$ cat config.mk
export PLATFORM = asap7
export DESIGN_NAME = lsu_byte_seq_flat
export DESIGN_NICKNAME = d
export VERILOG_FILES = /design/src/rtl/lsu_byte_seq_if.sv /design/src/rtl/lsu_byte_seq.sv /design/src/flat_wrapper.sv
export SDC_FILE = /design/constraint.sdc
export NUM_CORES = 1
export LEC_CHECK = 0
export ABC_AREA = 0
export BUFFER_PORTS_ARGS = -buffer_cell BUFx2_ASAP7_75t_R
export CORE_UTILIZATION = 47
export CORNER = WC
export CTS_BUF_LIST = BUFx4_ASAP7_75t_R BUFx8_ASAP7_75t_R BUFx16f_ASAP7_75t_R
export DETAILED_ROUTE_END_ITERATION = 16
export MAX_ROUTING_LAYER = M5
export PLACE_DENSITY_LB_ADDON = 0.2
export SYNTH_ARGS = -nofsm -noshare
export SYNTH_HDL_FRONTEND = slang
export SYNTH_SLANG_ARGS = --single-unit
$ cat constraint.sdc
# times in ps, capacitances in fF
create_clock -name clk -period 900 [get_ports clk]
set_clock_uncertainty 15 [all_clocks]
set_input_delay 180 -clock clk [delete_from_list [all_inputs] [get_ports clk]]
set_output_delay 180 -clock clk [all_outputs]
set_load 1 [all_outputs]
$ cat src/rtl/lsu_byte_seq_if.sv
// Request/response and byte-memory bus for the byte-serial load/store sequencer.
// The slave modport is the sequencer's view of the bus. The master modport is the requester/memory side.
interface lsu_byte_seq_if #(
   parameter int addr_size   = 64,
   parameter int data_length = 64
);
   logic                   req_valid;
   logic                   req_ready;
   logic                   req_write;
   logic [2:0]             req_funct3;
   logic [addr_size-1:0]   req_addr;
   logic [data_length-1:0] req_wdata;
   logic                   resp_valid;
   logic [data_length-1:0] resp_rdata;
   logic                   resp_err;
   logic                   mem_read;
   logic                   mem_write;
   logic [addr_size-1:0]   mem_addr;
   logic [7:0]             mem_wdata;
   logic [7:0]             mem_rdata;

   modport slave (
      input  req_valid, req_write, req_funct3, req_addr, req_wdata, mem_rdata,
      output req_ready, resp_valid, resp_rdata, resp_err,
      output mem_read, mem_write, mem_addr, mem_wdata
   );

   modport master (
      output req_valid, req_write, req_funct3, req_addr, req_wdata, mem_rdata,
      input  req_ready, resp_valid, resp_rdata, resp_err,
      input  mem_read, mem_write, mem_addr, mem_wdata
   );
endinterface

$ cat src/rtl/lsu_byte_seq.sv
// Byte-serial RV64 load/store sequencer: splits B/H/W/D accesses into single-byte memory cycles.
// Optional macro LSU_MISALIGN_TRAP_EN: misaligned requests respond at once with resp_err instead of executing.
module lsu_byte_seq #(
   parameter int addr_size   = 64,
   parameter int data_length = 64
) (
   input logic           clk,
   input logic           rst,
   lsu_byte_seq_if.slave bus
);
   typedef enum logic [1:0] {IDLE, ACCESS, RESP} state_t;

   state_t                 state_q, state_d;
   logic [addr_size-1:0]   base_q, base_d;
   logic [63:0]            wdata_q, wdata_d;
   logic                   write_q, write_d;
   logic                   zext_q, zext_d;
   logic [2:0]             nlast_q, nlast_d;
   logic [2:0]             k_q, k_d;
   logic [63:0]            asm_q, asm_d;
   logic [data_length-1:0] rdata_q, rdata_d;
   logic [2:0]             req_nlast;

`ifdef LSU_MISALIGN_TRAP_EN
   logic err_q, err_d;
   logic misaligned;
`endif

   // Assembled bytes 0..nlast kept as-is; every byte above them becomes sign or zero fill.
   function automatic logic [data_length-1:0] extend_bytes(input logic [63:0] v,
                                                           input logic [2:0] nlast,
                                                           input logic zext);
      logic                   fill;
      logic [data_length-1:0] res;
      case (nlast)
         3'd0:    fill = v[7];
         3'd1:    fill = v[15];
         3'd3:    fill = v[31];
         default: fill = v[63];
      endcase
      fill = fill & ~zext;
      res  = {data_length{fill}};
      for (int i = 0; i < 8; i++) begin
         if (3'(i) <= nlast) begin
            res[8*i +: 8] = v[8*i +: 8];
         end
      end
      return res;
   endfunction

   always_comb begin
      case (bus.req_funct3[1:0])
         2'b00:   req_nlast = 3'd0;
         2'b01:   req_nlast = 3'd1;
         2'b10:   req_nlast = 3'd3;
         default: req_nlast = 3'd7;
      endcase
   end

`ifdef LSU_MISALIGN_TRAP_EN
   assign misaligned = (bus.req_addr[2:0] & req_nlast) != 3'b000;
`endif

   always_comb begin
      state_d        = state_q;
      base_d         = base_q;
      wdata_d        = wdata_q;
      write_d        = write_q;
      zext_d         = zext_q;
      nlast_d        = nlast_q;
      k_d            = k_q;
      asm_d          = asm_q;
      rdata_d        = rdata_q;
`ifdef LSU_MISALIGN_TRAP_EN
      err_d          = err_q;
`endif
      bus.req_ready  = 1'b0;
      bus.resp_valid = 1'b0;
      bus.mem_read   = 1'b0;
      bus.mem_write  = 1'b0;
      bus.mem_wdata  = 8'h00;
      bus.mem_addr   = base_q + addr_size'(k_q);

      case (state_q)
         IDLE: begin
            bus.req_ready = 1'b1;
            if (bus.req_valid) begin
               base_d  = bus.req_addr;
               wdata_d = bus.req_wdata[63:0];
               write_d = bus.req_write;
               zext_d  = bus.req_funct3[2] && (bus.req_funct3[1:0] != 2'b11) && !bus.req_write;
               nlast_d = req_nlast;
               k_d     = 3'd0;
               asm_d   = 64'd0;
               state_d = ACCESS;
`ifdef LSU_MISALIGN_TRAP_EN
               err_d = 1'b0;
               if (misaligned) begin
                  err_d   = 1'b1;
                  rdata_d = '0;
                  state_d = RESP;
               end
`endif
            end
         end
         ACCESS: begin
            bus.mem_read  = !write_q;
            bus.mem_write = write_q;
            if (write_q) begin
               bus.mem_wdata = wdata_q[{k_q, 3'b000} +: 8];
            end else begin
               asm_d[{k_q, 3'b000} +: 8] = bus.mem_rdata;
            end
            k_d = k_q + 3'd1;
            // The result register is loaded only here, so it holds between responses.
            if (k_q == nlast_q) begin
               state_d = RESP;
               rdata_d = write_q ? '0 : extend_bytes(asm_d, nlast_q, zext_q);
            end
         end
         RESP: begin
            bus.resp_valid = 1'b1;
            state_d        = IDLE;
         end
         default: state_d = IDLE;
      endcase
   end

   assign bus.resp_rdata = rdata_q;
`ifdef LSU_MISALIGN_TRAP_EN
   assign bus.resp_err = err_q && (state_q == RESP);
`else
   assign bus.resp_err = 1'b0;
`endif

   always_ff @(posedge clk) begin
      if (rst) begin
         state_q <= IDLE;
         base_q  <= '0;
         wdata_q <= '0;
         write_q <= 1'b0;
         zext_q  <= 1'b0;
         nlast_q <= 3'd0;
         k_q     <= 3'd0;
         asm_q   <= '0;
         rdata_q <= '0;
`ifdef LSU_MISALIGN_TRAP_EN
         err_q   <= 1'b0;
`endif
      end else begin
         state_q <= state_d;
         base_q  <= base_d;
         wdata_q <= wdata_d;
         write_q <= write_d;
         zext_q  <= zext_d;
         nlast_q <= nlast_d;
         k_q     <= k_d;
         asm_q   <= asm_d;
         rdata_q <= rdata_d;
`ifdef LSU_MISALIGN_TRAP_EN
         err_q   <= err_d;
`endif
      end
   end
endmodule

$ cat src/flat_wrapper.sv
// flat-port wrapper written by rule: the top's interface ports become plain ports
module lsu_byte_seq_flat 
#(
   parameter int addr_size   = 64,
   parameter int data_length = 64
)
  (clk, rst, bus_req_valid, bus_req_write, bus_req_funct3, bus_req_addr, bus_req_wdata, bus_mem_rdata, bus_req_ready, bus_resp_valid, bus_resp_rdata, bus_resp_err, bus_mem_read, bus_mem_write, bus_mem_addr, bus_mem_wdata);
  lsu_byte_seq_if #(.addr_size(addr_size), .data_length(data_length)) bus_i ();
  input logic clk;
  input logic rst;
  input wire logic [$bits(bus_i.req_valid)-1:0] bus_req_valid;
  input wire logic [$bits(bus_i.req_write)-1:0] bus_req_write;
  input wire logic [$bits(bus_i.req_funct3)-1:0] bus_req_funct3;
  input wire logic [$bits(bus_i.req_addr)-1:0] bus_req_addr;
  input wire logic [$bits(bus_i.req_wdata)-1:0] bus_req_wdata;
  input wire logic [$bits(bus_i.mem_rdata)-1:0] bus_mem_rdata;
  output wire logic [$bits(bus_i.req_ready)-1:0] bus_req_ready;
  output wire logic [$bits(bus_i.resp_valid)-1:0] bus_resp_valid;
  output wire logic [$bits(bus_i.resp_rdata)-1:0] bus_resp_rdata;
  output wire logic [$bits(bus_i.resp_err)-1:0] bus_resp_err;
  output wire logic [$bits(bus_i.mem_read)-1:0] bus_mem_read;
  output wire logic [$bits(bus_i.mem_write)-1:0] bus_mem_write;
  output wire logic [$bits(bus_i.mem_addr)-1:0] bus_mem_addr;
  output wire logic [$bits(bus_i.mem_wdata)-1:0] bus_mem_wdata;
  assign bus_i.req_valid = bus_req_valid;
  assign bus_i.req_write = bus_req_write;
  assign bus_i.req_funct3 = bus_req_funct3;
  assign bus_i.req_addr = bus_req_addr;
  assign bus_i.req_wdata = bus_req_wdata;
  assign bus_i.mem_rdata = bus_mem_rdata;
  assign bus_req_ready = bus_i.req_ready;
  assign bus_resp_valid = bus_i.resp_valid;
  assign bus_resp_rdata = bus_i.resp_rdata;
  assign bus_resp_err = bus_i.resp_err;
  assign bus_mem_read = bus_i.mem_read;
  assign bus_mem_write = bus_i.mem_write;
  assign bus_mem_addr = bus_i.mem_addr;
  assign bus_mem_wdata = bus_i.mem_wdata;
  lsu_byte_seq #(.addr_size(addr_size), .data_length(data_length)) u_core (.clk(clk), .rst(rst), .bus(bus_i));
endmodule
$ cat asap7_excerpts/config.mk
# Excerpt of asap7/config.mk
# A value set with ?= is a default, which the design's own settings replace.
export DONT_USE_CELLS          = *x1p*_ASAP7* *xp*_ASAP7*
export DONT_USE_CELLS          += SDF* ICG*
export IO_PLACER_H             ?= M4
export IO_PLACER_V             ?= M5
export PLACE_DENSITY ?= 0.60
export MIN_ROUTING_LAYER       ?= M2
export MIN_CLK_ROUTING_LAYER   ?= M4
export MAX_ROUTING_LAYER       ?= M7
$ cat asap7_excerpts/tech.lef
# Excerpt of asap7/lef/asap7_tech_1x_201209.lef
LAYER M2
  TYPE ROUTING ;
  DIRECTION HORIZONTAL ;
  WIDTH 0.018 ;
  PITCH 0.045 0.036 ;
END M2
LAYER M3
  TYPE ROUTING ;
  DIRECTION VERTICAL ;
  PITCH 0.036 ;
  WIDTH 0.018 ;
END M3
LAYER M4
  TYPE ROUTING ;
  DIRECTION HORIZONTAL ;
  PITCH 0.048 ;
  WIDTH 0.024 ;
END M4
LAYER M5
  TYPE ROUTING ;
  DIRECTION VERTICAL ;
  PITCH 0.048 ;
  WIDTH 0.024 ;
END M5
LAYER M6
  TYPE ROUTING ;
  DIRECTION HORIZONTAL ;
  PITCH 0.064 ;
  WIDTH 0.032 ;
END M6
LAYER M7
  TYPE ROUTING ;
  DIRECTION VERTICAL ;
  PITCH 0.064 ;
  WIDTH 0.032 ;
  TYPE ROUTING ;
  DIRECTION VERTICAL ;
END M7
# Excerpt of asap7/lef/asap7sc7p5t_28_R_1x_220121a.lef
SITE asap7sc7p5t
  CLASS CORE ;
  SIZE 0.054 BY 0.270 ;
END asap7sc7p5t
$ cat asap7_excerpts/setRC.tcl
# Excerpt of asap7/setRC.tcl
# kohm/um and fF/um, for estimates until the routed wires are extracted.
set_layer_rc -layer M2 -resistance 4.62311E-02 -capacitance 1.84542E-01
set_layer_rc -layer M3 -resistance 3.63251E-02 -capacitance 1.53955E-01
set_layer_rc -layer M4 -resistance 2.03083E-02 -capacitance 1.89434E-01
set_layer_rc -layer M5 -resistance 1.93005E-02 -capacitance 1.71593E-01
set_layer_rc -layer M6 -resistance 1.18619E-02 -capacitance 1.76146E-01
set_layer_rc -layer M7 -resistance 1.25311E-02 -capacitance 1.47030E-01
set_wire_rc -signal -resistance 3.23151E-02 -capacitance 1.73323E-01
set_wire_rc -clock -resistance 5.13971E-02 -capacitance 1.44549E-01
$ cat asap7_excerpts/cells.lib
/* Parts of the Liberty data used for synthesis and timing (excerpt, values as in the source). It
   holds, for a selection of cell families, the type with the most total area after synthesis (run
   1). Some cells of the worst setup path after synthesis (run 1) are included. Some of that path's
   arcs have their delay table, with only the index points near the path's slews and loads. Of an
   arc's conditions, only those that set its delay on the path are kept. The other tables are
   samples, cut to their first index points. Units and nominal conditions, the same in each file,
   are given once. Other cells, attributes and tables are omitted. */
/* asap7/lib/NLDM/asap7sc7p5t_INVBUF_RVT_SS_nldm_220122.lib.gz */
library (asap7sc7p5t_INVBUF_RVT_SS_nldm_211120) {
  delay_model : table_lookup;
  capacitive_load_unit (1,ff);
  leakage_power_unit : "1pW";
  time_unit : "1ps";
  voltage_unit : "1V";
  input_threshold_pct_fall : 50;
  input_threshold_pct_rise : 50;
  nom_temperature : 100;
  nom_voltage : 0.63;
  output_threshold_pct_fall : 50;
  output_threshold_pct_rise : 50;
  slew_lower_threshold_pct_fall : 10;
  slew_lower_threshold_pct_rise : 10;
  slew_upper_threshold_pct_fall : 90;
  slew_upper_threshold_pct_rise : 90;
  operating_conditions (PVT_0P63V_100C) {
    process : 1;
    temperature : 100;
    voltage : 0.63;
  }
  lu_table_template (delay_template_7x7_x1) {
    variable_1 : input_net_transition;
    variable_2 : total_output_net_capacitance;
  }
  cell (BUFx2_ASAP7_75t_R) {
    area : 0.0729;
    leakage_power () {
      value : 1885.9;
    }
    pin (Y) {
      direction : output;
      function : "A";
      timing () {
        related_pin : "A";
        timing_sense : positive_unate;
        timing_type : combinational;
        cell_fall (delay_template_7x7_x1) {
          index_1 ("20, 40, 80, 160");
          index_2 ("1.44, 2.88, 5.76, 11.52, 23.04");
          values ( \
            "32.9584, 37.607, 45.5072, 60.0092, 88.1342", \
            "39.9892, 44.6455, 52.5143, 66.8659, 94.9252", \
            "51.0861, 56.051, 64.2226, 78.8034, 106.827", \
            "65.5947, 71.0918, 79.6918, 94.6481, 122.853" \
          );
        }
      }
    }
    pin (A) {
      direction : input;
      capacitance : 0.5065;
      rise_capacitance : 0.5065;
      fall_capacitance : 0.506375;
    }
  }
}
/* asap7/lib/NLDM/asap7sc7p5t_OA_RVT_SS_nldm_211120.lib.gz */
library (asap7sc7p5t_OA_RVT_SS_nldm_211120) {
  cell (OA211x2_ASAP7_75t_R) {
    area : 0.11664;
    leakage_power () {
      value : 2244.72;
    }
    pin (Y) {
      direction : output;
      function : "(A1 * B * C) + (A2 * B * C)";
    }
    pin (A1) {
      direction : input;
      capacitance : 0.452518;
      rise_capacitance : 0.450054;
      fall_capacitance : 0.452518;
    }
    pin (A2) {
      direction : input;
      capacitance : 0.481403;
      rise_capacitance : 0.481403;
      fall_capacitance : 0.480953;
    }
    pin (B) {
      direction : input;
      capacitance : 0.364942;
      rise_capacitance : 0.364942;
      fall_capacitance : 0.359935;
    }
    pin (C) {
      direction : input;
      capacitance : 0.375156;
      rise_capacitance : 0.375156;
      fall_capacitance : 0.368269;
    }
  }
}
/* asap7/lib/NLDM/asap7sc7p5t_SEQ_RVT_SS_nldm_220123.lib */
library (asap7sc7p5t_SEQ_RVT_SS_nldm_220123) {
  lu_table_template (delay_template_7x7) {
    variable_1 : input_net_transition;
    variable_2 : total_output_net_capacitance;
  }
  power_lut_template (passive_power_template_7x1) {
    variable_1 : input_transition_time;
  }
  cell (DFFHQNx1_ASAP7_75t_R) {
    area : 0.2916;
    leakage_power () {
      value : 3148.24;
    }
    pin (QN) {
      direction : output;
      function : "IQN";
      timing () {
        related_pin : "CLK";
        timing_sense : non_unate;
        timing_type : rising_edge;
        cell_fall (delay_template_7x7) {
          index_1 ("5, 10, 20");
          index_2 ("2.88, 5.76");
          values ( \
            "90.3294, 109.369", \
            "92.1511, 111.196", \
            "95.7604, 114.813" \
          );
        }
      }
    }
    pin (CLK) {
      direction : input;
      capacitance : 0.446638;
      rise_capacitance : 0.446567;
      fall_capacitance : 0.446638;
      internal_power () {
        when : "(!D * !QN)";
        fall_power (passive_power_template_7x1) {
          index_1 ("5, 10, 20");
          values ( \
            "0.451302, 0.449199, 0.445102" \
          );
        }
      }
    }
    pin (D) {
      direction : input;
      capacitance : 0.524726;
      rise_capacitance : 0.524726;
      fall_capacitance : 0.518657;
    }
    ff (IQN,IQNN) {
      clocked_on : "CLK";
      next_state : "!D";
    }
  }
}
/* asap7/lib/NLDM/asap7sc7p5t_SIMPLE_RVT_SS_nldm_211120.lib.gz */
library (asap7sc7p5t_SIMPLE_RVT_SS_nldm_211120) {
  lu_table_template (delay_template_7x7_x1) {
    variable_1 : input_net_transition;
    variable_2 : total_output_net_capacitance;
  }
  cell (MAJx2_ASAP7_75t_R) {
    area : 0.13122;
    pin (Y) {
      direction : output;
      function : "(A * B) + (A * C) + (B * C)";
      timing () {
        related_pin : "C";
        timing_sense : positive_unate;
        timing_type : combinational;
        when : "(!A * B)";
        cell_fall (delay_template_7x7_x1) {
          index_1 ("40, 80");
          index_2 ("1.44, 2.88, 5.76");
          values ( \
            "50.9122, 56.3438, 65.2047", \
            "59.708, 65.3224, 74.3325" \
          );
        }
      }
    }
    pin (A) {
      direction : input;
      capacitance : 0.55588;
      rise_capacitance : 0.555594;
      fall_capacitance : 0.55588;
    }
    pin (B) {
      direction : input;
      capacitance : 1.04623;
      rise_capacitance : 1.03783;
      fall_capacitance : 1.04623;
    }
    pin (C) {
      direction : input;
      capacitance : 0.882621;
      rise_capacitance : 0.882621;
      fall_capacitance : 0.880914;
    }
  }
  cell (NAND2x1_ASAP7_75t_R) {
    area : 0.08748;
    leakage_power () {
      value : 1019.9;
    }
    pin (Y) {
      direction : output;
      function : "(!A) + (!B)";
    }
    pin (A) {
      direction : input;
      capacitance : 0.924899;
      rise_capacitance : 0.924899;
      fall_capacitance : 0.89242;
    }
    pin (B) {
      direction : input;
      capacitance : 0.924444;
      rise_capacitance : 0.924352;
      fall_capacitance : 0.924444;
    }
  }
  cell (OR3x1_ASAP7_75t_R) {
    area : 0.08748;
    pin (Y) {
      direction : output;
      function : "(A) + (B) + (C)";
      timing () {
        related_pin : "C";
        timing_sense : positive_unate;
        timing_type : combinational;
        cell_fall (delay_template_7x7_x1) {
          index_1 ("5, 10, 20, 40");
          index_2 ("0.72, 1.44");
          values ( \
            "43.1336, 48.6578", \
            "44.2832, 49.8127", \
            "46.2898, 51.8108", \
            "49.9615, 55.4759" \
          );
        }
      }
    }
    pin (A) {
      direction : input;
      capacitance : 0.549179;
      rise_capacitance : 0.549179;
      fall_capacitance : 0.548439;
    }
    pin (B) {
      direction : input;
      capacitance : 0.510903;
      rise_capacitance : 0.504309;
      fall_capacitance : 0.510903;
    }
    pin (C) {
      direction : input;
      capacitance : 0.511424;
      rise_capacitance : 0.50249;
      fall_capacitance : 0.511424;
    }
  }
  cell (XOR2x2_ASAP7_75t_R) {
    area : 0.16038;
    pin (Y) {
      direction : output;
      function : "(A * !B) + (!A * B)";
      timing () {
        related_pin : "B";
        timing_sense : negative_unate;
        timing_type : combinational;
        when : "A";
        cell_rise (delay_template_7x7_x1) {
          index_1 ("20, 40");
          index_2 ("1.44, 2.88");
          values ( \
            "53.2917, 59.2748", \
            "59.9333, 65.8999" \
          );
        }
      }
    }
    pin (A) {
      direction : input;
      capacitance : 0.847255;
      rise_capacitance : 0.783507;
      fall_capacitance : 0.847255;
    }
    pin (B) {
      direction : input;
      capacitance : 0.901156;
      rise_capacitance : 0.901156;
      fall_capacitance : 0.893152;
    }
  }
}
# Yosys cells after proc, flatten, opt, wreduce, memory -nomap -nowiden
# Index checks and enable logic that the tools add are counted.
dict set report word_totals {
  out_inout_bits 141
  elab_cells 73
  in_bits 143
  ff_bits 266
}
dict set report op_classes {
  reduce_logical 12
  n_addsub 3
  n_lt_le_gt_ge 7
  eq_ne 10
  bitwise 2
  muxes 27
  shifts 3
}
# cell count
set ops {}
lappend ops {{$mux 64} 3}
lappend ops {{$pmux 64 s2} 1}
lappend ops {{$mux 8} 9}
lappend ops {{$add 64x3->64} 1}
lappend ops {{$bwmux 64} 1}
lappend ops {{$shift 8x8->64 const A} 1}
lappend ops {{$shiftx 64x7->8} 1}
lappend ops {{$shiftx 8x8->64} 1}
lappend ops {{$le 3x3->1 const A} 4}
lappend ops {{$pmux 3 s3} 1}
lappend ops {{$neg 6->8} 1}
lappend ops {{$reduce_and 2->1} 4}
lappend ops {{$le 2x3->1 const A} 2}
lappend ops {{$mux 1} 6}
lappend ops {{$pmux 3 s2} 1}
lappend ops {{$eq 2x1->1 const B} 2}
lappend ops {{$eq 2x2->1 const B} 2}
lappend ops {{$logic_not 2->1} 2}
lappend ops {{$mux 2} 2}
lappend ops {{$ne 2x2->1 const B} 2}
lappend ops {{$pmux 2 s2} 1}
lappend ops {{$add 3x1->3 const B} 1}
lappend ops {{$eq 3x1->1 const B} 1}
lappend ops {{$eq 3x2->1 const B} 1}
lappend ops {{other kinds (11)} 13}

# Logic depth before layout (Yosys ltp)
# Gate-level depths: netlist (run 1).
dict set report logic_depth {
  depth_word 10
  ltp_mapped 10
  ltp_nobuf 7
}

# Worst setup path after synthesis (run 1)
# No wires, ideal clock.
dict set report synth_timing {
  path_kind {reg2out}
  from {register u_core.k_q[0]}
  to {output port bus_mem_addr[50]}
  n_path_buf 2
  required_ps 705.0
  stages_incl_launch_ff 10
  slack_ps 168.8
  t_arrival_ps 536.2
  path_cell_list {DFFHQNx1 BUFx2 BUFx2 NOR2x1 FAx1 MAJx2 OR3x1 OR4x1 OR3x1 XOR2x2}
}
dict set report synth_via {
  elab_chain_cells 1
}
# element line
set synth_rtl {}
lappend synth_rtl {{from (decl)} lsu_byte_seq.sv:19} ;# logic [2:0] k_q, k_d;
lappend synth_rtl {{from (signal assigned)} lsu_byte_seq.sv:157} ;# k_q <= k_d;
lappend synth_rtl {{$add 64x3->64} lsu_byte_seq.sv:82} ;# bus.mem_addr = base_q + addr_size'(k_q);
lappend synth_rtl {{to (decl)} flat_wrapper.sv:23} ;# output wire logic [$bits(bus_i.mem_addr)-1:0] bus_mem_addr;
# No other way between the ends.

# Worst setup path in the final report (run 1)
dict set report layout_timing {
  from {register u_core.base_q[12]}
  to {output port bus_mem_addr[57]}
}
dict set report layout_via {
  elab_chain_cells 1
}
# element line
set layout_rtl {}
lappend layout_rtl {{from (decl)} lsu_byte_seq.sv:14} ;# logic [addr_size-1:0] base_q, base_d;
lappend layout_rtl {{from (signal assigned)} lsu_byte_seq.sv:152} ;# base_q <= base_d;
lappend layout_rtl {{$add 64x3->64} lsu_byte_seq.sv:82}
# No other way between the ends.

# Cells and area after synthesis (run 1), for the excerpt's cell types
# lib_cell count area_um2
set synth_cell_usage {}
lappend synth_cell_usage {DFFHQNx1 266 77.566}
lappend synth_cell_usage {OA211x2 175 20.412}
lappend synth_cell_usage {BUFx2 270 19.683}
lappend synth_cell_usage {NAND2x1 161 14.084}
lappend synth_cell_usage {XOR2x2 25 4.010}
lappend synth_cell_usage {OR3x1 40 3.499}
lappend synth_cell_usage {MAJx2 1 0.131}
lappend synth_cell_usage {{other types (33)} 800 76.691}
lappend synth_cell_usage {{all cells} 1738 216.076}

# Slew, load and delay along the worst setup path after synthesis (run 1)
# No wires, ideal clock.
dict set report synth_launch {
  path_kind {reg2out}
  launch_clock_arrival_ps 0.0
}
# lib_cell arc edge_in_out input_transition_ps load_cap_fF arc_delay_ps t_out_ps
set synth_arcs {}
lappend synth_arcs {DFFHQNx1 {CLK to QN} {rise to fall} 0.0 3.17 90.5 90.5}
lappend synth_arcs {BUFx2 {A to Y} {fall to fall} 57.7 6.39 59.3 149.7}
lappend synth_arcs {BUFx2 {A to Y} {fall to fall} 39.4 5.29 51.0 200.8}
lappend synth_arcs {NOR2x1 {A to Y} {fall to rise} 33.5 1.39 26.0 226.8}
lappend synth_arcs {FAx1 {CI to CON} {rise to fall} 39.0 1.65 39.8 266.6}
lappend synth_arcs {MAJx2 {C to Y} {fall to fall} 53.8 0.51 50.4 317.0}
lappend synth_arcs {OR3x1 {C to Y} {fall to fall} 15.4 1.42 50.7 367.7}
lappend synth_arcs {OR4x1 {D to Y} {fall to fall} 26.2 1.47 67.2 434.9}
lappend synth_arcs {OR3x1 {C to Y} {fall to fall} 31.2 0.89 49.7 484.5}
lappend synth_arcs {XOR2x2 {B to Y} {fall to rise} 20.7 1.00 51.7 536.2}
dict set report synth_capture {
  t_arrival_ps 536.2
  required_ps 705.0
  slack_ps 168.8
}

==> results of run 1 <==
[cell usage after synthesis, drive strengths merged, types with 3 or more instances]
master | n | area, um^2
AND2 | 94 | 8.22
AO221 | 23 | 3.35
OR4 | 44 | 4.49
AO21 | 76 | 6.65
DFFHQN | 266 | 77.6
AOI21 | 30 | 3.50
OAI22 | 10 | 1.46
AO22 | 32 | 4.20
NOR2 | 88 | 7.70
NOR3 | 3 | 0.481
NAND2 | 161 | 14.1
OR2 | 45 | 3.94
AO32 | 9 | 1.05
OA21 | 41 | 4.18
AOI211 | 32 | 5.60
AND3 | 27 | 2.36
XNOR2 | 13 | 2.08
INV | 150 | 6.56
OR3 | 40 | 3.50
AND4 | 14 | 1.43
BUF | 276 | 20.4
OA211 | 175 | 20.4
OAI21 | 17 | 1.98
OA22 | 22 | 3.21
OR5 | 10 | 1.17
XOR2 | 25 | 4.01
[area by class of cell]
cell class              count  area [um^2]  area share
inverters                 150         6.60      0.0286
tie cells                   1       0.0437    0.000189
clock inverters             7        0.452     0.00195
multi-input cells        1045          112       0.483
clock buffers              21         5.42      0.0235
flip-flops and latches    266         77.6       0.336
repair buffers            332         24.9       0.108
well taps                 158         4.61      0.0199
[layer usage]
| metal | up-vias | part of all wire | global-route usage |
|---|---|---|---|
| M3 | 871 | 0.47 | 0.207 |
| M1 | 5989 | - | - |
| M2 | 8359 | 0.41 | 0.263 |
| M5 | 0 | 0.040 | 0.0261 |
| M4 | 199 | 0.087 | 0.0266 |
| M7 | - | 0 | - |
| M6 | 0 | 0 | - |
[registers in the layout (all words and copies together) (netlist names)]
signal                 count
u_core.asm_q              64
u_core.base_q             64
u_core.bus.resp_rdata     64
u_core.k_q                 3
u_core.nlast_q             3
u_core.state_q             2
u_core.wdata_q            64
u_core.write_q             1
u_core.zext_q              1
[path summary, 6_finish.rpt]
kind / end / cells after the start / start
worst max-delay path: bus_mem_addr[57] / 7 / u_core.base_q[12]
worst min-delay path: u_core.bus.resp_rdata[61] / 2 / u_core.bus.resp_rdata[61]
worst max register to register: u_core.bus.resp_rdata[13] / 7 / u_core.k_q[1]
worst min register to register: u_core.bus.resp_rdata[61] / 2 / u_core.bus.resp_rdata[61]
[report_power, final]
part	leakage, uW	switching (uW)	total (uW)	internal [uW]
sequential	0.712	19.6	328	308
combinational	2.13	83.2	168	82.4
clock	0.122	95.8	196	100
[stage by stage]
| step | power (uW) | util | instances |
|---|---|---|---|
| after floorplan | 482 | - | 1738 |
| after global placement | 502 | 0.489 | 1924 |
| after detailed placement | 502 | 0.489 | 1924 |
| after CTS | 694 | 0.503 | 1959 |
| after global routing | 713 | 0.507 | 1980 |
| final | 692 | 0.507 | 1980 |
[kinds of logic (layout without fill, tap and decap cells)]
group	Yosys count	count (layout)
AOI/OAI and AO/OA	476	476
xor gates and xnor gates	38	38
adders and majority gates	2	2
buffers and inverters	426	510
DFF	266	266
other	1	1
and+or+nand+nor	529	529
[worst register-to-register path, stage by stage, from the launching register on]
cell,delay (ps)
DFFHQNx2,128
BUFx2,97
OR2x2,94
OR3x1,77
AO21x1,45
OR4x1,105
NOR2x1,65
AO221x1,51
[what timing repair did]
item	CTS	global route
setup buffers	7	20
cloned	0	0
resized for setup	2	2
pin swaps	0	5
setup endpoints to repair	5	11
==> metrics, run 1 <==
status=completed; slowest CP cell=DFFHQNx1; CTS buffer count=17; clock tree sinks=266; Post-Syn Instances=1,738; CTS H-tree depth=1; CP bufs+invs=1; CTS tree=built; Crit path max-delay family=simple AND/OR/NAND/NOR gates; largest net degree at the start of global routing=between 100 and 150; fraction of layout cells with a size suffix above 1=0.433; Final TNS setup=0 ps; Starting DRT DRC Count=379; total number of vias=approximately 15,000; Die Y=around 23 um; total core area=approximately 460 um^2; syn nets=1,882; Critical Path RT=705 ps; Worst VDD drop=0.00191 V; Ports=284; Compound-Gate Fraction of Synth Area=0.265; std cell rows=79; r2r setup slk=197 ps; Final Hold Viols=0; I/O Buffers=282; FF+latch count, synth=between 200 and 300; critical-path cell list=OR4x1, OR4x1, OR4x1, OR4x1, OR5x1, OA21x2, BUFx2; Die Area=549 um^2; Worst-path clk slew=25 ps; sequential-to-total area share from yosys stat=0.359; min Tclk post-route=887 ps; Leak Pwr=2.96 uW; RSZ-0062 raised after global routing=no; Crit path top cell by count=OR4x1; final WL=5080 um; fmax=1.13 GHz; Post-CTS Hold Buffers=0; Clock Path Buffers=3; Area Overhead vs Synth=7.04%; n_diodes=0; Area after DPL=223 um^2; most common library cell in the layout ignoring fill and taps=BUFx2; crit start category=flip-flop; routed wl M4=443 um; worst hold margin=81.8 ps; Die Width=23.4 um; fin area=231 um^2; M3 WL=2360 um; fin worst setup slack=13.1 ps; wl on M2=2070 um; router iterations before antenna repair=4; GPL Wtd Cong=between 0.6 and 0.7; GR Overflow Total=0; vias in the first global route=between 10,000 and 15,000; Worst EP arrival=692 ps; asr flop ratio synth=0; relative slew slack=0.182; Setup CP Type=flip-flop to primary output; # Max-Cap Violations=0; fin crit share=0.985; critical path capture point type=primary output; Clk Latency, worst-skew pair=122 ps; post-detailed-route count of antenna-violating nets=0; first-pass GRT wire length=a little under 8000 um; max-slew violations=0; drc violations=0; top_reg_cell synth=DFFHQNx1; DR WL/cell=2.56 um; most frequent cells in the layout=322 x BUFx2, 263 x DFFHQNx1, 175 x OA211x2, 161 x NAND2x1, 149 x INVx1; hold crit path type=flip-flop to flip-flop; crit-path max cell delay=roughly 94 ps; worst slew pin tran=262 ps; Cell variety after synth=40; Final setup viols=0; Synth warnings=1; adder-cell area share of the yosys netlist=0.00155; # nets final=between 1,500 and 2,000; pre-CTS setup slack=113 ps; crit-path max FO=4; Syn Area/Cell=between 0.1 and 0.15 um^2; Fill cells=2,382; DR vias/cell=7.79; post-synthesis xor/xnor area fraction=0.0282; power density cells=about 3000 nW/um^2; main combinational cell family by area after synthesis=compound AO/OA/AOI/OAI gates; clock root cell=BUFx8; Simple-Gate Fraction of Synth Area=0.221; DP HPWL=about 3600 um; Post-Synthesis Cell Area=216 um^2; starting density of the core=0.474; gr usage total=0.139
No activity file was read; power rests on OpenSTA's default activity.
==> run 2, diff against run 1 <==
--- a/config.mk
+++ b/config.mk
@@ -6,11 +6,11 @@
 export NUM_CORES = 1
 export LEC_CHECK = 0
 export ABC_AREA = 0
-export BUFFER_PORTS_ARGS = -buffer_cell BUFx2_ASAP7_75t_R
 export CORE_UTILIZATION = 47
 export CORNER = WC
 export CTS_BUF_LIST = BUFx4_ASAP7_75t_R BUFx8_ASAP7_75t_R BUFx16f_ASAP7_75t_R
 export DETAILED_ROUTE_END_ITERATION = 16
+export DONT_BUFFER_PORTS = 1
 export MAX_ROUTING_LAYER = M5
 export PLACE_DENSITY_LB_ADDON = 0.2
 export SYNTH_ARGS = -nofsm -noshare
==> run 2 against run 1 <==
  * The flow now finishes with violations (max-slew violations)
  * Non-clock buffer count is 305 lower
  * Highest routed layer unchanged
  * Cell count down 15%
  * Sequential power hardly changed
  * Worst setup slack better by 4.4 ps
  * Clock power grew 11%
  * Global-route usage fell by 0.35 points
  * Total power fell by 0.68%
  * Largest power group unchanged
  * Core utilization decreased by 4.8 points
  * Register-to-register slack got worse by 26 ps
  * Sequential share of layout area grew 3.5 points
  * Die area unchanged
==> metrics, run 2 (synthesis results as in run 1) <==
gr usage total=0.136; fmax=1.13 GHz; RSZ-0062 raised after global routing=no; drc violations=0; Worst VDD drop=between 0.002 and 0.0025 V; hold crit path type=input port to flip-flop; most common library cell in the layout ignoring fill and taps=DFFHQNx1; Area Overhead vs Synth=-3.01%; Starting DRT DRC Count=396; Die Area=approximately 550 um^2; GPL Wtd Cong=0.618; critical path capture point type=primary output; failing checks=max-slew violations; post-detailed-route count of antenna-violating nets=0; fin crit share=0.981; slowest CP cell=DFFHQNx1; Crit path top cell by count=OR4x1; router iterations before antenna repair=6; final WL=between 4000 and 5000 um; max-slew violations=39; I/O Buffers=0; CTS H-tree depth=1; CTS tree=built; Clk Latency, worst-skew pair=~130 ps; Ports=284; critical-path cell list=OR4x1, OR5x1, OR3x2, OR4x1, OR4x1, XOR2x2; std cell rows=~80; Critical Path RT=just over 700 ps; Post-CTS Hold Buffers=0; n_diodes=0; worst slew pin tran=343 ps; Final Hold Viols=0; first-pass GRT wire length=7350 um; DR WL/cell=2.97 um; largest net degree at the start of global routing=approximately 110; DR vias/cell=8.40; status=complete, but fails checks; total core area=456 um^2; crit start category=flip-flop; vias in the first global route=12,544; CTS buffer count=17; # Max-Cap Violations=0; Worst-path clk slew=25 ps; total number of vias=14,089; Final TNS setup=0 ps; Die Y=between 20 and 25 um; Worst EP arrival=688 ps; GR Overflow Total=0; DP HPWL=approximately 3500 um; clock root cell=BUFx8; starting density of the core=0.474; Final setup viols=0; power density cells=3280 nW/um^2; # nets final=1,652; crit-path max cell delay=119 ps; relative slew slack=-0.0732; clock tree sinks=about 270; post-route total power=~690 uW; Leak Pwr=around 2.5 uW; crit-path max FO=9; most frequent cells in the layout=263 x DFFHQNx1, 175 x OA211x2, 161 x NAND2x1, 149 x INVx1, 94 x AND2x2; Fill cells=2,328; Setup CP Type=flip-flop to primary output; Die Width=23.4 um; fraction of layout cells with a size suffix above 1=0.319; Clock Path Buffers=3; min Tclk post-route=slightly below 900 ps
## run 2: worst max-delay path: cells and delay by family, from the launching register on
family	cells	cell delay [ps]
xor+xnor	1	54
simple gates	5	387
flops	1	119
## run 2: repair_timing
item                                    4_1_cts  5_1_grt
endpoints found under the setup margin        3        7
gates resized for setup                       2        2
setup buffers                                 0        5
## run 2: stage by stage
step	setup slack, ps	cells	util	hold slack, ps	area (um^2)
global route	0.134	1677	0.459	25.4	210
detailed placement	128	1642	0.443	82.4	202
global placement	133	1642	0.443	80.7	202
finish	17.5	1677	0.459	31.0	210
CTS	1.91	1672	0.459	30.0	209
floorplan	169	1738	-	78.7	216
## run 2: area by class of cell
class / count / area (um^2) / area share
Clock inverter: 6 / 0.437 / 0.00209
Timing Repair Buffer: 27 / 2.22 / 0.0106
Tie cell: 1 / 0.0437 / 0.000209
Multi-Input combinational cell: 1045 / 112 / 0.532
Clock buffer: 24 / 6.46 / 0.0308
Sequential cell: 266 / 77.6 / 0.370
Tap cell: 158 / 4.61 / 0.0220
Inverter: 150 / 6.60 / 0.0315
## run 2: path summary, 6_finish.rpt
kind | startpoint | endpoint | slack [ps] | depth (start not counted)
max | u_core.base_q[24] | bus_mem_addr[63] | 17 | 6
min | rst | u_core.bus.resp_rdata[48] | 31 | 1
min reg2reg | u_core.bus.resp_rdata[57] | u_core.bus.resp_rdata[57] | 82 | 2
max reg2reg | u_core.k_q[1] | u_core.bus.resp_rdata[18] | 171 | 7
## run 2: metal layers
layer	wire, um	GRT usage	part of all wire
M7	0	-	0
M6	0	-	0
M5	266	0.0341	0.053
M4	521	0.0413	0.10
M3	2190	0.192	0.44
M2	2000	0.247	0.40
## run 2: power by group
part           internal [uW]  switching, uW
logic                   65.2           74.0
clock network            119           98.7
registers                308           19.8
==> run 3, diff against run 2 <==
--- a/config.mk
+++ b/config.mk
@@ -6,9 +6,11 @@
 export NUM_CORES = 1
 export LEC_CHECK = 0
 export ABC_AREA = 0
+export CORE_MARGIN = 3
 export CORE_UTILIZATION = 47
 export CORNER = WC
 export CTS_BUF_LIST = BUFx4_ASAP7_75t_R BUFx8_ASAP7_75t_R BUFx16f_ASAP7_75t_R
+export CTS_CLUSTER_SIZE = 12
 export DETAILED_ROUTE_END_ITERATION = 16
 export DONT_BUFFER_PORTS = 1
 export MAX_ROUTING_LAYER = M5
==> run 3 against run 2 <==
  * The run now ends clean
  * Cell count is 1.4% higher
  * Critical endpoint is now bus_mem_addr[35]
  * Critical path depth unchanged
  * Global-route usage down 2.7 points
  * Via count increased by 2.5%
  * Routed wire length grew 13%
  * Cell area rose by 1.9%
  * Core utilization is 1.5 points higher
  * Register-to-register slack improved by 23 ps
  * Count of clock-buffer cells in the layout grew 13
  * Total power rose by 8.7%
  * Hold slack lost 8.6 ps
  * Combinational power hardly changed
==> metrics, run 3 (synthesis results as in run 1) <==
status=completed; Fill cells=2,289; CP bufs+invs=0; GR Overflow Total=0; crit-path max FO=7; DP HPWL=4120 um; first-pass GRT wire length=7950 um; clock root cell=BUFx8; r2r setup slk=approximately 190 ps; routed wl M4=684 um; total core area=450 um^2; Worst VDD drop=0.00195 V; fraction of layout cells with a size suffix above 1=0.331; Die Width=27.4 um; clock tree sinks=roughly 270; final WL=5640 um; Clock Path Buffers=3; Area Overhead vs Synth=-1.15%; Die Area=roughly 750 um^2; RR Endpoint=u_core.bus.resp_rdata[32]; max-slew violations=0; RSZ-0062 raised after global routing=no; Starting DRT DRC Count=a little over 400; n_diodes=0; starting density of the core=0.480; Clk Latency, worst-skew pair=between 100 and 150 ps; Ports=284; critical path capture point type=primary output; min Tclk post-route=879 ps; M3 WL=about 2400 um; critical-path cell list=OR4x1, OR3x1, OR3x2, OR5x1, OR3x1, XOR2x2; # nets final=1,677; post-detailed-route count of antenna-violating nets=0; Worst R2R Path Depth=7; Setup CP Type=flip-flop to primary output; std cell rows=between 70 and 80; relative slew slack=0.174; hold crit path type=input port to flip-flop; Crit path max-delay family=simple AND/OR/NAND/NOR gates; most frequent cells in the layout=263 x DFFHQNx1, 175 x OA211x2, 161 x NAND2x1, 149 x INVx1, 94 x AND2x2; largest net degree at the start of global routing=88; Worst-path clk slew=18 ps; total number of vias=14,439; fmax=1.14 GHz; CTS buffer count=26; crit-path max cell delay=between 100 and 150 ps; most common library cell in the layout ignoring fill and taps=DFFHQNx1; DR vias/cell=8.49; fin crit share=0.977; fin util=0.474; Critical Path RT=705 ps; post-route total power=between 700 and 800 uW; Crit path top cell by count=OR3x1; FF-to-FF Start=u_core.k_q[1]; Final setup viols=0; DR WL/cell=roughly 3.3 um; drc violations=0; slowest CP cell=OR5x1; wl on M2=between 2000 and 2500 um; I/O Buffers=0; hold path depth=1; CTS H-tree depth=1; GPL Wtd Cong=0.650; router iterations before antenna repair=4; crit start category=flip-flop; # Max-Cap Violations=0; power density cells=3500 nW/um^2; worst slew pin tran=264 ps; Worst EP arrival=684 ps; Hold Crit Start=rst; vias in the first global route=approximately 12,000; gr usage total=0.109; Final Hold Viols=0; Die Y=27.4 um; Multi-input gate area=between 100 and 150 um^2; Final TNS setup=0 ps; hold path endpoint=u_core.bus.resp_rdata[51]; Reg area=77.6 um^2; Leak Pwr=2.62 uW; CTS tree=built
[run 3: cell types whose count changed in the layout (fill, tap and decap cells not counted), moves of 2 or more]
cell     previous run  this run
BUFx5               1         3
BUFx8               7         3
BUFx2              20        34
BUFx4               1        11
BUFx16f            16        23
INVx2               5         0
[run 3: worst max path at each step]
stage                      startpoint  slack (ps)                to  cells past startpoint
floorplan               u_core.k_q[0]         169  bus_mem_addr[50]                      9
global placement        u_core.k_q[1]         133  bus_mem_addr[63]                      6
detailed placement      u_core.k_q[1]         127  bus_mem_addr[35]                      6
CTS                     u_core.k_q[0]           1  bus_mem_addr[50]                      8
global route        u_core.base_q[12]           1  bus_mem_addr[49]                      6
finish              u_core.base_q[12]          21  bus_mem_addr[35]                      6
[run 3: per-stage QoR]
stage,worst slack (ps),cell area [um^2],hold WS [ps],instances
3_5_place_dp,127,202,81.5,1637
5_1_grt,1.06,214,15.2,1700
6_report,20.7,214,22.4,1700
3_3_place_gp,133,202,81.6,1637
2_1_floorplan,169,216,78.7,1738
4_1_cts,1.21,212,16.2,1677
[run 3: power by group]
| part | switching, uW | total (uW) | internal (uW) |
|---|---|---|---|
| logic | 75.3 | 143 | 66.1 |
| registers | 20.3 | 330 | 309 |
| clock network | 108 | 274 | 165 |
[run 3: cell type report]
| type | instances | area share |
|---|---|---|
| tie | 1 | 0.000205 |
| sequential | 266 | 0.363 |
| clock inverter | 2 | 0.00341 |
| multi-input combinational | 1045 | 0.523 |
| clock buffer | 37 | 0.0423 |
| inverter | 150 | 0.0309 |
| timing repair buffer | 43 | 0.0160 |
| tap | 156 | 0.0213 |
[run 3: metal layers]
metal	vias to the layer above	track usage	part of all wire
M1	5431	-	-
M6	0	-	0
M5	0	0.0363	0.076
M7	-	-	0
M2	7910	0.180	0.38
M3	863	0.151	0.42
M4	235	0.0456	0.12
[run 3: timing repair]
action,4_1_cts,5_1_grt
setup buffers,1,23
gates resized for setup,3,3
hold buffers,0,0
pin swaps,0,2
endpoints found under the setup margin,8,8
[run 3: worst reg2reg max path: stages (launching register included)]
cell,delay (ps)
DFFHQNx2,106
BUFx2,102
NAND2x1,134
OR3x1,144
NOR2x1,52
AO21x1,49
OA22x2,45
AOI211x1,22
